==> src/rtl/fx_pkg.sv <==
`default_nettype none
// +----------------------------------------------------------------------+
// | Package   : fx_pkg                                                   |
// | Purpose   : Shared types and helpers for the fixed-point add/sub     |
// |             family (operation enum, full-precision width helper,     |
// |             range check / clamp function).                           |
// | Revision  : 1.0 - initial release                                    |
// +----------------------------------------------------------------------+
package fx_pkg;

   typedef enum logic {
      FX_ADD = 1'b0,
      FX_SUB = 1'b1
   } fx_op_e;

   // Widest value the range helper can handle; supports W_IN up to 29.
   localparam int FX_W_MAX = 32;

   // Full-precision width: one bit for the exact sum, one bit of headroom
   // for the rounding bias.
   function automatic int fx_w_full(input int w_in);
      return w_in + 2;
   endfunction

   // Returns {ovf, value}: value is r clamped to the signed w_out range,
   // ovf is set when r lay outside it.
   function automatic logic [FX_W_MAX:0] fx_sat(
      input logic signed [FX_W_MAX-1:0] r,
      input int                         w_out
   );
      logic signed [FX_W_MAX-1:0] hi;
      logic signed [FX_W_MAX-1:0] lo;
      hi = $signed((FX_W_MAX'(1) << (w_out - 1)) - FX_W_MAX'(1));
      lo = ~hi;
      if (r > hi) begin
         return {1'b1, hi};
      end else if (r < lo) begin
         return {1'b1, lo};
      end
      return {1'b0, r};
   endfunction

endpackage
`default_nettype wire

==> src/rtl/fx_addsub_lane.sv <==
`default_nettype none
// +----------------------------------------------------------------------+
// | Module    : fx_addsub_lane                                           |
// | Purpose   : One lane of signed add/sub with round-to-nearest right   |
// |             shift and saturate-or-wrap to W_OUT. Purely comb.        |
// | Ports     : i_a, i_b   signed operands (W_IN)                        |
// |             i_sub      0: a+b, 1: a-b                                |
// |             i_sat_en   1: clamp on overflow, 0: keep low W_OUT bits  |
// |             o_res      result (W_OUT), o_ovf out-of-range flag       |
// | Revision  : 1.0 - initial release                                    |
// +----------------------------------------------------------------------+
module fx_addsub_lane
   import fx_pkg::*;
#(
   parameter int W_IN  = 12,
   parameter int W_OUT = 13,
   parameter int SHR   = 0
) (
   input  logic [W_IN-1:0]  i_a,
   input  logic [W_IN-1:0]  i_b,
   input  logic             i_sub,
   input  logic             i_sat_en,
   output logic [W_OUT-1:0] o_res,
   output logic             o_ovf
);

   localparam int W_FULL = fx_w_full(W_IN);

   fx_op_e                   w_op;
   logic signed [W_FULL-1:0] w_a;
   logic signed [W_FULL-1:0] w_b;
   logic signed [W_FULL-1:0] w_s;
   logic signed [W_FULL-1:0] w_r;
   logic [FX_W_MAX:0]        w_sat;
   logic                     w_unused_sat;

   assign w_op = fx_op_e'(i_sub);
   assign w_a  = {{2{i_a[W_IN-1]}}, i_a};
   assign w_b  = {{2{i_b[W_IN-1]}}, i_b};
   assign w_s  = (w_op == FX_SUB) ? (w_a - w_b) : (w_a + w_b);

   generate
      if (SHR > 0) begin : g_round
         // Adding half an LSB before the arithmetic shift rounds ties
         // toward +inf.
         localparam logic signed [W_FULL-1:0] c_half = W_FULL'(1) << (SHR - 1);
         logic signed [W_FULL-1:0] w_biased;
         assign w_biased = w_s + c_half;
         assign w_r      = w_biased >>> SHR;
      end else begin : g_noround
         assign w_r = w_s;
      end
   endgenerate

   assign w_sat = fx_sat({{(FX_W_MAX-W_FULL){w_r[W_FULL-1]}}, w_r}, W_OUT);

   // In range the clamped and raw values coincide, so the select only
   // matters for overflowing results.
   assign o_ovf = w_sat[FX_W_MAX];
   assign o_res = i_sat_en ? w_sat[W_OUT-1:0] : w_r[W_OUT-1:0];

   assign w_unused_sat = ^w_sat[FX_W_MAX-1:W_OUT];

endmodule
`default_nettype wire

==> src/rtl/fx_addsub_pipe.sv <==
`default_nettype none
// +----------------------------------------------------------------------+
// | Module    : fx_addsub_pipe                                           |
// | Purpose   : NCH lanes of signed add/sub sharing one valid/ready      |
// |             handshake, LAT-deep pipeline with global stall.          |
// | Ports     : clk, rst_n (sync, active-low)                            |
// |             in_valid/in_ready, op_sub, sat_en, i_data_1, i_data_2    |
// |             out_valid/out_ready, o_data, o_ovf                       |
// |             ovf_clr, ovf_cnt (only with FX_ADDSUB_OVF_CNT_EN)        |
// | Config    : FX_ADDSUB_OVF_CNT_EN adds a saturating 16-bit count of   |
// |             emitted beats that carried any lane overflow.            |
// | Revision  : 1.0 - initial release                                    |
// +----------------------------------------------------------------------+
module fx_addsub_pipe
   import fx_pkg::*;
#(
   parameter int NCH   = 2,
   parameter int W_IN  = 12,
   parameter int W_OUT = 13,
   parameter int SHR   = 0,
   parameter int LAT   = 1
) (
   input  logic                 clk,
   input  logic                 rst_n,
   input  logic                 in_valid,
   output logic                 in_ready,
   input  logic                 op_sub,
   input  logic                 sat_en,
   input  logic [NCH*W_IN-1:0]  i_data_1,
   input  logic [NCH*W_IN-1:0]  i_data_2,
   output logic                 out_valid,
   input  logic                 out_ready,
   output logic [NCH*W_OUT-1:0] o_data,
   output logic [NCH-1:0]       o_ovf
`ifdef FX_ADDSUB_OVF_CNT_EN
   ,
   input  logic                 ovf_clr,
   output logic [15:0]          ovf_cnt
`endif
);

   logic [NCH*W_OUT-1:0] w_res;
   logic [NCH-1:0]       w_ovf;
   logic                 w_adv;

   logic [LAT-1:0]       r_vld;
   logic [NCH*W_OUT-1:0] r_data [LAT];
   logic [NCH-1:0]       r_ovf  [LAT];

   generate
      for (genvar k = 0; k < NCH; k++) begin : g_lane
         fx_addsub_lane #(
            .W_IN  (W_IN),
            .W_OUT (W_OUT),
            .SHR   (SHR)
         ) u_lane (
            .i_a      (i_data_1[k*W_IN +: W_IN]),
            .i_b      (i_data_2[k*W_IN +: W_IN]),
            .i_sub    (op_sub),
            .i_sat_en (sat_en),
            .o_res    (w_res[k*W_OUT +: W_OUT]),
            .o_ovf    (w_ovf[k])
         );
      end
   endgenerate

   // Whole pipe moves together; it only freezes when the output beat is
   // being refused, so internal bubbles are kept rather than squeezed out.
   assign w_adv    = !out_valid || out_ready;
   assign in_ready = w_adv;

   always_ff @(posedge clk) begin
      if (!rst_n) begin
         for (int s = 0; s < LAT; s++) begin
            r_vld[s]  <= 1'b0;
            r_data[s] <= '0;
            r_ovf[s]  <= '0;
         end
      end else if (w_adv) begin
         r_vld[0] <= in_valid;
         if (in_valid) begin
            r_data[0] <= w_res;
            r_ovf[0]  <= w_ovf;
         end
         // Payload only moves behind a valid beat so bubbles don't toggle it.
         for (int s = 1; s < LAT; s++) begin
            r_vld[s] <= r_vld[s-1];
            if (r_vld[s-1]) begin
               r_data[s] <= r_data[s-1];
               r_ovf[s]  <= r_ovf[s-1];
            end
         end
      end
   end

   assign out_valid = r_vld[LAT-1];
   assign o_data    = r_data[LAT-1];
   assign o_ovf     = r_ovf[LAT-1];

`ifdef FX_ADDSUB_OVF_CNT_EN
   logic [15:0] r_ovf_cnt;

   always_ff @(posedge clk) begin
      if (!rst_n) begin
         r_ovf_cnt <= 16'h0000;
      end else if (ovf_clr) begin
         r_ovf_cnt <= 16'h0000;
      end else if (out_valid && out_ready && (|o_ovf) && (r_ovf_cnt != 16'hFFFF)) begin
         r_ovf_cnt <= r_ovf_cnt + 16'h0001;
      end
   end

   assign ovf_cnt = r_ovf_cnt;
`endif

endmodule
`default_nettype wire
==> config.mk <==
export PLATFORM = asap7
export DESIGN_NAME = fx_addsub_pipe
export DESIGN_NICKNAME = d
export VERILOG_FILES = /design/src/rtl/fx_pkg.sv /design/src/rtl/fx_addsub_lane.sv /design/src/rtl/fx_addsub_pipe.sv
export SDC_FILE = /design/constraint.sdc
export NUM_CORES = 1
export LEC_CHECK = 0
export BUFFER_PORTS_ARGS = -buffer_cell BUFx2_ASAP7_75t_R
export CORE_ASPECT_RATIO = 1.5
export CORE_MARGIN = 1.2
export CORE_UTILIZATION = 55
export CORNER = WC
export CTS_CLUSTER_SIZE = 24
export DETAILED_ROUTE_END_ITERATION = 6
export PLACE_DENSITY = 0.82
export SYNTH_ARGS = -nofsm -noshare
export SYNTH_HDL_FRONTEND = slang
export SYNTH_SLANG_ARGS = --single-unit
==> constraint.sdc <==
# times in ps, capacitances in fF
create_clock -name clk -period 950 [get_ports clk]
set_input_delay 142.5 -clock clk [delete_from_list [all_inputs] [get_ports clk]]
set_output_delay 142.5 -clock clk [all_outputs]
set_load 3 [all_outputs]
==> results of run 1 <==
-- report_power, final --
| part | leakage (uW) | internal (uW) | switching, uW | total, uW |
|---|---|---|---|---|
| logic | 0.451 | 30.6 | 27.5 | 58.6 |
| clock network | 0.00919 | 7.94 | 8.07 | 16.0 |
| registers | 0.0740 | 31.8 | 2.37 | 34.2 |
-- through the flow --
stage	instance area [um^2]	setup WS, ps	hold WS (ps)	util, %	instances
CTS	51.4	159	76.6	65.8	506
finish	51.4	162	76.0	65.8	506
detailed placement	50.9	75.4	76.6	65.1	502
global route	51.4	133	78.8	65.8	506
floorplan	44.3	78.5	74.3	-	358
global placement	50.9	84.2	76.2	65.1	502
-- registers in the layout (all words and copies together), names as in the netlist --
register,flops
r_data,26
out_valid,1
-- cell families after synthesis --
| logic type | after synthesis |
|---|---|
| simple gates | 98 |
| compound gates | 93 |
| buf+inv | 73 |
| xor+xnor | 53 |
| flops | 27 |
| fa+ha+maj | 12 |
| other cells | 1 |
-- how the worst max path moves through the flow --
stage                     cells after the start            end  slack [ps]    startpoint
final                                        17  r_data[0][24]         162        op_sub
after CTS                                    16  r_data[0][24]         159  i_data_2[12]
after global routing                         17  r_data[0][24]         133        op_sub
after floorplan                              17  r_data[0][24]          79        op_sub
after global placement                       17  r_data[0][24]          84        op_sub
after detailed placement                     16  r_data[0][24]          75  i_data_2[12]
-- final cells by class --
class,instances,area (um^2)
Multi-Input combinational cell,256,32.1
Tap cell,80,2.33
Fill cell,423,26.7
Sequential cell,27,7.87
Timing Repair Buffer,85,6.20
Clock buffer,4,0.510
Tie cell,2,0.0875
Inverter,52,2.27
-- routing by layer --
layer	up-vias	routed length [um]	global-route usage (%)
M5	2	54	3.21
M3	149	415	16.9
M4	55	58	2.07
M2	1714	261	13.6
M6	0	0	0
M1	1341	-	-
M7	-	0	0
-- layout by cell type, fill, tap and decap left out, drive strengths merged, types with 4 or more instances in the layout --
| cell | n |
|---|---|
| OR4 | 6 |
| INV | 52 |
| NAND3 | 5 |
| NAND2 | 8 |
| OA211 | 6 |
| XOR2 | 9 |
| OR5 | 5 |
| OR3 | 15 |
| NOR2 | 13 |
| NOR3 | 4 |
| MAJ | 7 |
| DFFHQN | 27 |
| OAI22 | 22 |
| AND3 | 10 |
| OAI21 | 4 |
| OR2 | 12 |
| OA31 | 4 |
| AO21 | 22 |
| BUF | 89 |
| OA21 | 13 |
| FA | 5 |
| XNOR2 | 44 |
| AOI211 | 6 |
| AND2 | 19 |
==> impl_metrics.csv, run 1 <==
group,metric,value,unit
synthesis,yosys_most_used_dff,"DFFHQNx1",
die,die_h,13.4,um
clock_tree,post_cts_resized,0,
synthesis,avgSynthCellArea,0.124,um^2
synthesis,yosys.area_share.adder,4.39,%
place,io_buffers,80,
timing,setup_viol,0,
die,core,78.1,um^2
setup_path,cp.required,1003,ps
synthesis,ys_seq_elements,27,
synthesis,synth-simple-area-share,21.6,%
setup_path,path_delay_family,"compound AO/OA/AOI/OAI gates",
synthesis,async_reset_ff_share,0,%
setup_path,arrival,841,ps
layout,nets,486,
pwr,finalPower,109,uW
outcome,status,"completed",
setup_path,crit_type,"in2reg",
setup_path,r2r_cells,7,
synthesis,seq_area_frac_synth,17.8,%
grt,grt_max_degree,26,
clock_tree,cts_tree,"done",
clock_tree,clockBufferDepth,2,
setup_path,reg2reg_setup_slack,494,ps
synthesis,yosysUniqueCellTypes,44,
detailed_routing,dr_total_vias,3261,
setup_path,crit_path_max_incr_delay,67,ps
clock_tree,clk_pin_slew,45,ps
setup_path,regToRegStartpoint,"out_valid",
grt,grt.overflow.total,0,
timing,worstMarginPinSlew,240,ps
clock_tree,htreeDepth,1,
synthesis,yosys-top-cells-area,"DFFHQNx1 (18%), XNOR2x2 (15%), OAI22x1 (7.3%), INVx1 (5.1%), AO21x1 (4.2%)",
detailed_routing,drtIter0Drc,65,
detailed_routing,drt_wl_total,790,um
setup_path,crit_buf_inv,4,
pwr,p_leak,0.534,uW
synthesis,synth.most_common_cell,"INVx1",
timing,final-hold-violation-count,0,
clock_tree,cts.sinks,27,
die,start_util,56.6,%
place,dp_hpwl,683,um
layout,antennaDiodeCount,0,
die,die_w,9.72,um
synthesis,synth-xor-area-share,19.4,%
timing,post-route-min-period,788,ps
clock_tree,cts_hold_repair.buffers,0,
synthesis,syn-cell-area,44.2,um^2
timing,fin_crit_sh,82.9,%
clock_tree,cts_buffers,3,
timing,final_max_slew_viol_count,0,
timing,totalNegativeSetupSlack,0,ps
setup_path,endpoint_kind,"register",
setup_path,start_kind,"input port",
detailed_routing,viasPerCell,6.44,
min_path,worstHoldPathType,"reg2reg",
timing,slew-limit-headroom,24.9,%
setup_path,crit_path_max_fanout,4,
detailed_routing,dr.pass1.iters,4,
pwr,power.density,2120,nW/um^2
synthesis,synth_warnings,1,
setup_path,path_cells,"BUFx2, INVx1, AND2x2, XNOR2x2, FAx1, INVx1, FAx1, INVx1, OR4x1, AO33x2, AO221x1, AO32x1, OA221x2, OA222x2, NOR2x2, XNOR2x1, OAI22x1",
synthesis,synth_common_cells,"INVx1 (52), XNOR2x2 (40), DFFHQNx1 (27)",
die,die-area,130,um^2
detailed_routing,detail_route.wl_per_cell,1.56,um
job,drv_cap,0,
clock_tree,postCtsSetupBuffers,0,
setup_path,worst_path_most_repeated_cell,"INVx1",
synthesis,yosys.area.top_type,"DFFHQNx1",
clock_tree,clk_latency,79,ps
clock_tree,root_buffer,"BUFx4",
detailed_routing,final_antenna_net_count,0,
setup_path,crit_slowest_cell,"FAx1",
detailed_routing,drcViolationCount,0,
min_path,hp-start,"r_data[0][7]",
timing,max_freq,1270,MHz
setup_path,worstReg2RegEnd,"r_data[0][12]",
layout,drive_gt1_share,48.8,%
place,gp_congestion,0.561,
die,io_pins,84,
timing,rsz0062_at_grt,"no",
grt,grt_pass1_vias,3359,
min_path,min_delay_path_depth,1,
synthesis,synth_top_area_share,17.8,%
pwr,vdd_drop_max,0.718,mV
synthesis,netlist_instances,357,
die,rows,40,
min_path,min_to,"r_data[0][7]",
synthesis,synth-compound-area-share,27.4,%
timing,fin_skew,3.00,ps
grt,grt_usage,7.43,%
layout,syn_to_final_growth,16.3,%
synthesis,synth_comb_area_leader,"compound AO/OA/AOI/OAI gates",
grt,grt_pass1_wl,1.34,mm
Note: power is estimated with default switching activity, not from simulation.
==> run 2, diff against run 1 <==
--- a/config.mk
+++ b/config.mk
@@ -8,11 +8,11 @@
 export BUFFER_PORTS_ARGS = -buffer_cell BUFx2_ASAP7_75t_R
 export CORE_ASPECT_RATIO = 1.5
 export CORE_MARGIN = 1.2
-export CORE_UTILIZATION = 55
+export CORE_UTILIZATION = 50
 export CORNER = WC
 export CTS_CLUSTER_SIZE = 24
 export DETAILED_ROUTE_END_ITERATION = 6
-export PLACE_DENSITY = 0.82
+export PLACE_DENSITY = 0.79
 export SYNTH_ARGS = -nofsm -noshare
 export SYNTH_HDL_FRONTEND = slang
 export SYNTH_SLANG_ARGS = --single-unit
==> constraint.sdc (replaced) <==
# times in ps, capacitances in fF
create_clock -name clk -period 640 [get_ports clk]
set_input_delay 96 -clock clk [delete_from_list [all_inputs] [get_ports clk]]
set_output_delay 96 -clock clk [all_outputs]
set_load 3 [all_outputs]
==> run 2 against run 1 <==
Compared with the run above: the run now ends with setup timing unresolved; setup slack got worse by 190 ps; utilization fell by 1.1 points; design area rose by 8.6%; total power rose by 52%; largest cell class unchanged.
==> impl_metrics.csv, run 2 (same netlist as run 1, synthesis figures left out) <==
group,metric,value,unit
outcome,status,"complete, but fails checks",
outcome,violations,"setup timing",
timing,setup_slack,-26.9,ps
layout,nets,534,
pwr,power.density,2970,nW/um^2
setup_path,crit_path_start,"op_sub",
detailed_routing,viasPerCell,6.17,
detailed_routing,drcViolationCount,0,
layout,antennaDiodeCount,0,
die,core,86.3,um^2
setup_path,start_kind,"input port",
layout,mostFrequentLayoutCells,"BUFx2 (123), INVx1 (51), XNOR2x2 (40)",
setup_path,endpoint_kind,"register",
clock_tree,clk_latency,78,ps
die,die-area,140,um^2
clock_tree,clk_pin_slew,42,ps
place,io_buffers,80,
setup_path,path_cells,"BUFx12f, CKINVDCx16, AND2x4, XNOR2x2, FAx1, INVx1, FAx1, INVx1, OR4x1, AO33x2, AO221x1, AO32x1, OA221x2, OA222x2, NOR2x2, XNOR2x1, OAI22x1",
die,io_pins,84,
detailed_routing,dr_total_vias,3444,
min_path,hp-start,"rst_n",
min_path,worstHoldPathType,"in2reg",
layout,syn_to_final_growth,26.3,%
detailed_routing,drtIter0Drc,58,
timing,slew-limit-headroom,44.9,%
grt,grt_max_degree,19,
grt,grt_pass1_vias,3496,
clock_tree,htreeDepth,1,
timing,setup_viol,3,
detailed_routing,detail_route.wl_per_cell,1.51,um
timing,fin_skew,4.01,ps
timing,final_max_slew_viol_count,0,
timing,fin_crit_sh,104,%
setup_path,crit_path_max_fanout,4,
timing,totalNegativeSetupSlack,-67.8,ps
clock_tree,cts_tree,"done",
clock_tree,cts_buffers,3,
setup_path,regToRegStartpoint,"out_valid",
clock_tree,clockBufferDepth,2,
setup_path,crit_path_max_incr_delay,61,ps
grt,grt_usage,7.37,%
setup_path,crit_slowest_cell,"AO33x2",
detailed_routing,drt_wl_total,845,um
grt,grt_pass1_wl,1.41,mm
place,gp_congestion,0.579,
timing,max_freq,1500,MHz
clock_tree,root_buffer,"BUFx4",
detailed_routing,dr.pass1.iters,4,
layout,fill_cells,513,
timing,rsz0062_at_grt,"yes",
die,die_w,10.1,um
timing,worstMarginPinSlew,176,ps
die,start_util,51.2,%
clock_tree,cts.sinks,27,
layout,regMostFlops,"r_data",
layout,multi_input_area,32.2,um^2
detailed_routing,final_antenna_net_count,0,
pwr,vdd_drop_max,1.17,mV
timing,final-hold-violation-count,0,
layout,post-route-util,64.7,%
timing,post-route-min-period,667,ps
setup_path,crit_type,"in2reg",
layout,largest_reg_flops,26,
setup_path,arrival,721,ps
layout,ff_latch_area,7.87,um^2
job,drv_cap,0,
layout,final_common_cell,"BUFx2",
die,die_h,13.9,um
die,rows,42,
setup_path,cp.required,694,ps
place,dp_hpwl,748,um
grt,grt.overflow.total,0,
pwr,p_leak,0.601,uW
layout,drive_gt1_share,54.4,%
-- run 2: path summary, 6_finish.rpt --
path | endpoint | slack, ps | cells past startpoint
setup reg to reg | r_data[0][12] | 208 | 7
setup / recovery | r_data[0][24] | -27 | 17
hold / removal | out_valid | 43 | 2
hold reg to reg | r_data[0][8] | 77 | 1
-- run 2: area by class of cell --
cell class / count / share of cell area (%)
tie: 2 / 0.157
timing repair buffer: 133 / 18.2
sequential: 27 / 14.1
tap: 84 / 4.39
multi-input combinational: 256 / 57.7
inverter: 52 / 4.78
clock buffer: 4 / 0.679
-- run 2: through the flow --
stage                     instances  setup slack, ps  total power, uW  hold WS [ps]  instance area, um^2
after global placement          548             -149              146          76.2                 54.7
after CTS                       553            -30.1              166          43.0                 55.3
after detailed placement        548             -154              147          76.7                 54.7
after floorplan                 358             -125              124          74.3                 44.9
after global routing            558            -42.8              172          41.1                 55.8
final                           558            -26.9              166          42.7                 55.8
-- run 2: metal layers --
layer,wire length (um),vias to the layer above,track usage [%]
M7,0,-,0
M4,72,47,2.00
M1,-,1436,-
M2,263,1824,13.3
M5,51,0,2.80
M3,457,137,17.2
M6,0,0,0
-- run 2: report_power, final --
group	internal (uW)	switching (uW)
Sequential	47.2	3.67
Clock	7.85	11.3
Combinational	52.0	43.1
-- run 2: worst max-delay path, delay by kind of cell --
kind	cells	cell delay, ps
xor gates and xnor gates	2	71
and+or+nand+nor	3	97
AOI/OAI and AO/OA	6	277
buffers and inverters	4	100
adders and majority gates	2	77
-- run 2: timing repair --
item / CTS / global route
pin swaps: 10 / 11
endpoints found under the setup margin: 7 / 7
setup buffers: 1 / 6
resized for setup: 5 / 6
hold buffers: 0 / 0
==> run 3, diff against run 2 <==
--- a/config.mk
+++ b/config.mk
@@ -5,14 +5,15 @@
 export SDC_FILE = /design/constraint.sdc
 export NUM_CORES = 1
 export LEC_CHECK = 0
-export BUFFER_PORTS_ARGS = -buffer_cell BUFx2_ASAP7_75t_R
+export ABC_AREA = 1
+export BUFFER_PORTS_ARGS = -buffer_cell BUFx4_ASAP7_75t_R
 export CORE_ASPECT_RATIO = 1.5
 export CORE_MARGIN = 1.2
-export CORE_UTILIZATION = 50
+export CORE_UTILIZATION = 51
 export CORNER = WC
 export CTS_CLUSTER_SIZE = 24
 export DETAILED_ROUTE_END_ITERATION = 6
-export PLACE_DENSITY = 0.79
+export PLACE_DENSITY = 0.8
 export SYNTH_ARGS = -nofsm -noshare
 export SYNTH_HDL_FRONTEND = slang
 export SYNTH_SLANG_ARGS = --single-unit
==> run 3 against run 2 <==
Compared with the run above: the flow now finishes without violations; setup slack better by 120 ps; total power is 0.82% lower; worst hold slack better by 9.8 ps; critical endpoint is now r_data[0][22].
==> impl_metrics.csv, run 3 <==
group,metric,value,unit
layout,nets,586,
place,dp_hpwl,823,um
clock_tree,cts.sinks,27,
die,die_h,14.4,um
pwr,power.density,2770,nW/um^2
layout,final_common_cell,"INVx1",
setup_path,cp.required,694,ps
timing,post-route-min-period,545,ps
detailed_routing,drtIter0Drc,23,
layout,mostFrequentLayoutCells,"INVx1 (90), BUFx4 (83), OAI21x1 (54)",
clock_tree,post_cts_resized,0,
timing,totalNegativeSetupSlack,0,ps
synthesis,syn-cell-area,48.7,um^2
job,drv_cap,0,
die,rows,43,
pwr,vdd_drop_max,1.07,mV
setup_path,crit_path_start,"op_sub",
setup_path,reg2reg_setup_slack,153,ps
layout,syn_to_final_growth,21.9,%
min_path,worstHoldPathType,"in2reg",
detailed_routing,detail_route.wl_per_cell,1.48,um
layout,regMostFlops,"r_data",
timing,fin_crit_sh,85.2,%
timing,rsz0062_at_grt,"no",
timing,setup_viol,0,
setup_path,r2r_cells,5,
setup_path,arrival,600,ps
grt,grt_pass1_wl,1.57,mm
outcome,status,"completed",
setup_path,crit_type,"in2reg",
layout,antennaDiodeCount,0,
pwr,finalPower,164,uW
synthesis,yosys_most_used_dff,"DFFHQNx1",
clock_tree,clk_latency,79,ps
clock_tree,cts_hold_repair.buffers,0,
setup_path,crit_path_max_fanout,14,
timing,final-hold-violation-count,0,
detailed_routing,viasPerCell,5.98,
clock_tree,postCtsSetupBuffers,0,
synthesis,synth_warnings,1,
timing,slew-limit-headroom,29.2,%
grt,grt_pass1_vias,3824,
die,start_util,53.2,%
place,io_buffers,80,
clock_tree,cts_buffers,3,
timing,max_freq,1830,MHz
synthesis,synth_top_area_share,16.2,%
timing,final_max_slew_viol_count,0,
die,die_w,10.4,um
timing,fin_skew,4.09,ps
clock_tree,clockBufferDepth,2,
synthesis,ys_seq_elements,27,
layout,largest_reg_flops,26,
pwr,p_leak,0.640,uW
synthesis,synth.most_common_cell,"INVx1",
setup_path,start_kind,"input port",
timing,worstMarginPinSlew,226,ps
synthesis,avgSynthCellArea,0.109,um^2
synthesis,yosysUniqueCellTypes,34,
clock_tree,root_buffer,"BUFx4",
detailed_routing,drt_wl_total,908,um
synthesis,seq_area_frac_synth,16.2,%
layout,fill_cells,512,
grt,grt_max_degree,20,
die,core,91.5,um^2
setup_path,critPathCapture,"r_data[0][22]",
grt,grt_usage,7.65,%
place,gp_congestion,0.541,
layout,multi_input_area,35.5,um^2
setup_path,regToRegStartpoint,"out_valid",
clock_tree,cts_tree,"done",
setup_path,worstReg2RegEnd,"r_data[0][14]",
layout,drive_gt1_share,30.0,%
synthesis,netlist_instances,446,
synthesis,yosys-top-cells-area,"DFFHQNx1 (16%), OAI21x1 (13%), AOI21x1 (9.3%), NOR2x1 (9.3%), NAND2x1 (8.6%)",
setup_path,endpoint_kind,"register",
synthesis,synth_common_cells,"INVx1 (90), OAI21x1 (54), NOR2x1 (52)",
clock_tree,clk_pin_slew,43,ps
detailed_routing,dr.pass1.iters,3,
synthesis,async_reset_ff_share,0,%
die,die-area,149,um^2
layout,ff_latch_area,7.87,um^2
synthesis,yosys.area.top_type,"DFFHQNx1",
detailed_routing,final_antenna_net_count,0,
die,io_pins,84,
clock_tree,htreeDepth,1,
detailed_routing,drcViolationCount,0,
detailed_routing,dr_total_vias,3661,
grt,grt.overflow.total,0,
## run 3: critical path, cell delays in order
cell and delay (ps):
BUFx4 36, BUFx2 79, AOI21x1 71, NOR2x1 41, NOR2x1 33, OAI21x1 28
AND2x2 41, NOR2x1 19, NAND2x1 30, NAND2x1 23, INVx1 18, OAI21x1 18
XOR2x1 41, OAI21x1 19
## run 3: routing by layer
layer / GRT usage [%] / wire, um
M2: 14.1 / 309
M4: 2.25 / 58
M3: 17.5 / 480
M7: 0 / 0
M6: 0 / 0
M5: 2.86 / 59
## run 3: power by group
part	switching (uW)	internal, uW	total (uW)
logic	49.3	42.6	92.5
registers	1.60	46.3	48.0
clock network	12.0	11.8	23.8
## run 3: area by class of cell
cell class,count,share of cell area (%)
multi-input cells,312,59.8
repair buffers,86,14.5
flip-flops and latches,27,13.3
inverters,95,7.18
well taps,86,4.23
clock buffers,4,0.861
tie cells,2,0.148
## run 3: logic make-up after synthesis
family / Yosys count / synth area share (%)
DFF: 27 / 16.2
AOI/OAI and AO/OA: 130 / 30.9
and+or+nand+nor: 146 / 29.8
adders and majority gates: 7 / 2.64
other: 1 / 0.0899
xor gates and xnor gates: 29 / 9.62
buffers and inverters: 106 / 10.8
## run 3: how the worst min path moves through the flow
stage / from / end / slack [ps] / cells after the start
after detailed placement: r_data[0][15] / r_data[0][15] / 78 / 1
after global placement: r_data[0][3] / r_data[0][3] / 79 / 1
after global routing: rst_n / out_valid / 49 / 2
after floorplan: r_data[0][14] / r_data[0][14] / 76 / 1
after CTS: rst_n / out_valid / 51 / 2
final: rst_n / out_valid / 53 / 2
## run 3: per-stage QoR
step / hold slack, ps / setup WS, ps / util [%] / cell area [um^2] / instances
final: 52.5 / 94.5 / 64.8 / 59.3 / 612
after global routing: 48.7 / 71.8 / 64.8 / 59.3 / 612
after CTS: 51.1 / 90.6 / 64.8 / 59.3 / 612
after detailed placement: 77.9 / 4.96 / 64.2 / 58.8 / 608
after global placement: 78.8 / 12.9 / 64.2 / 58.8 / 608
after floorplan: 75.8 / 16.7 / - / 48.7 / 447
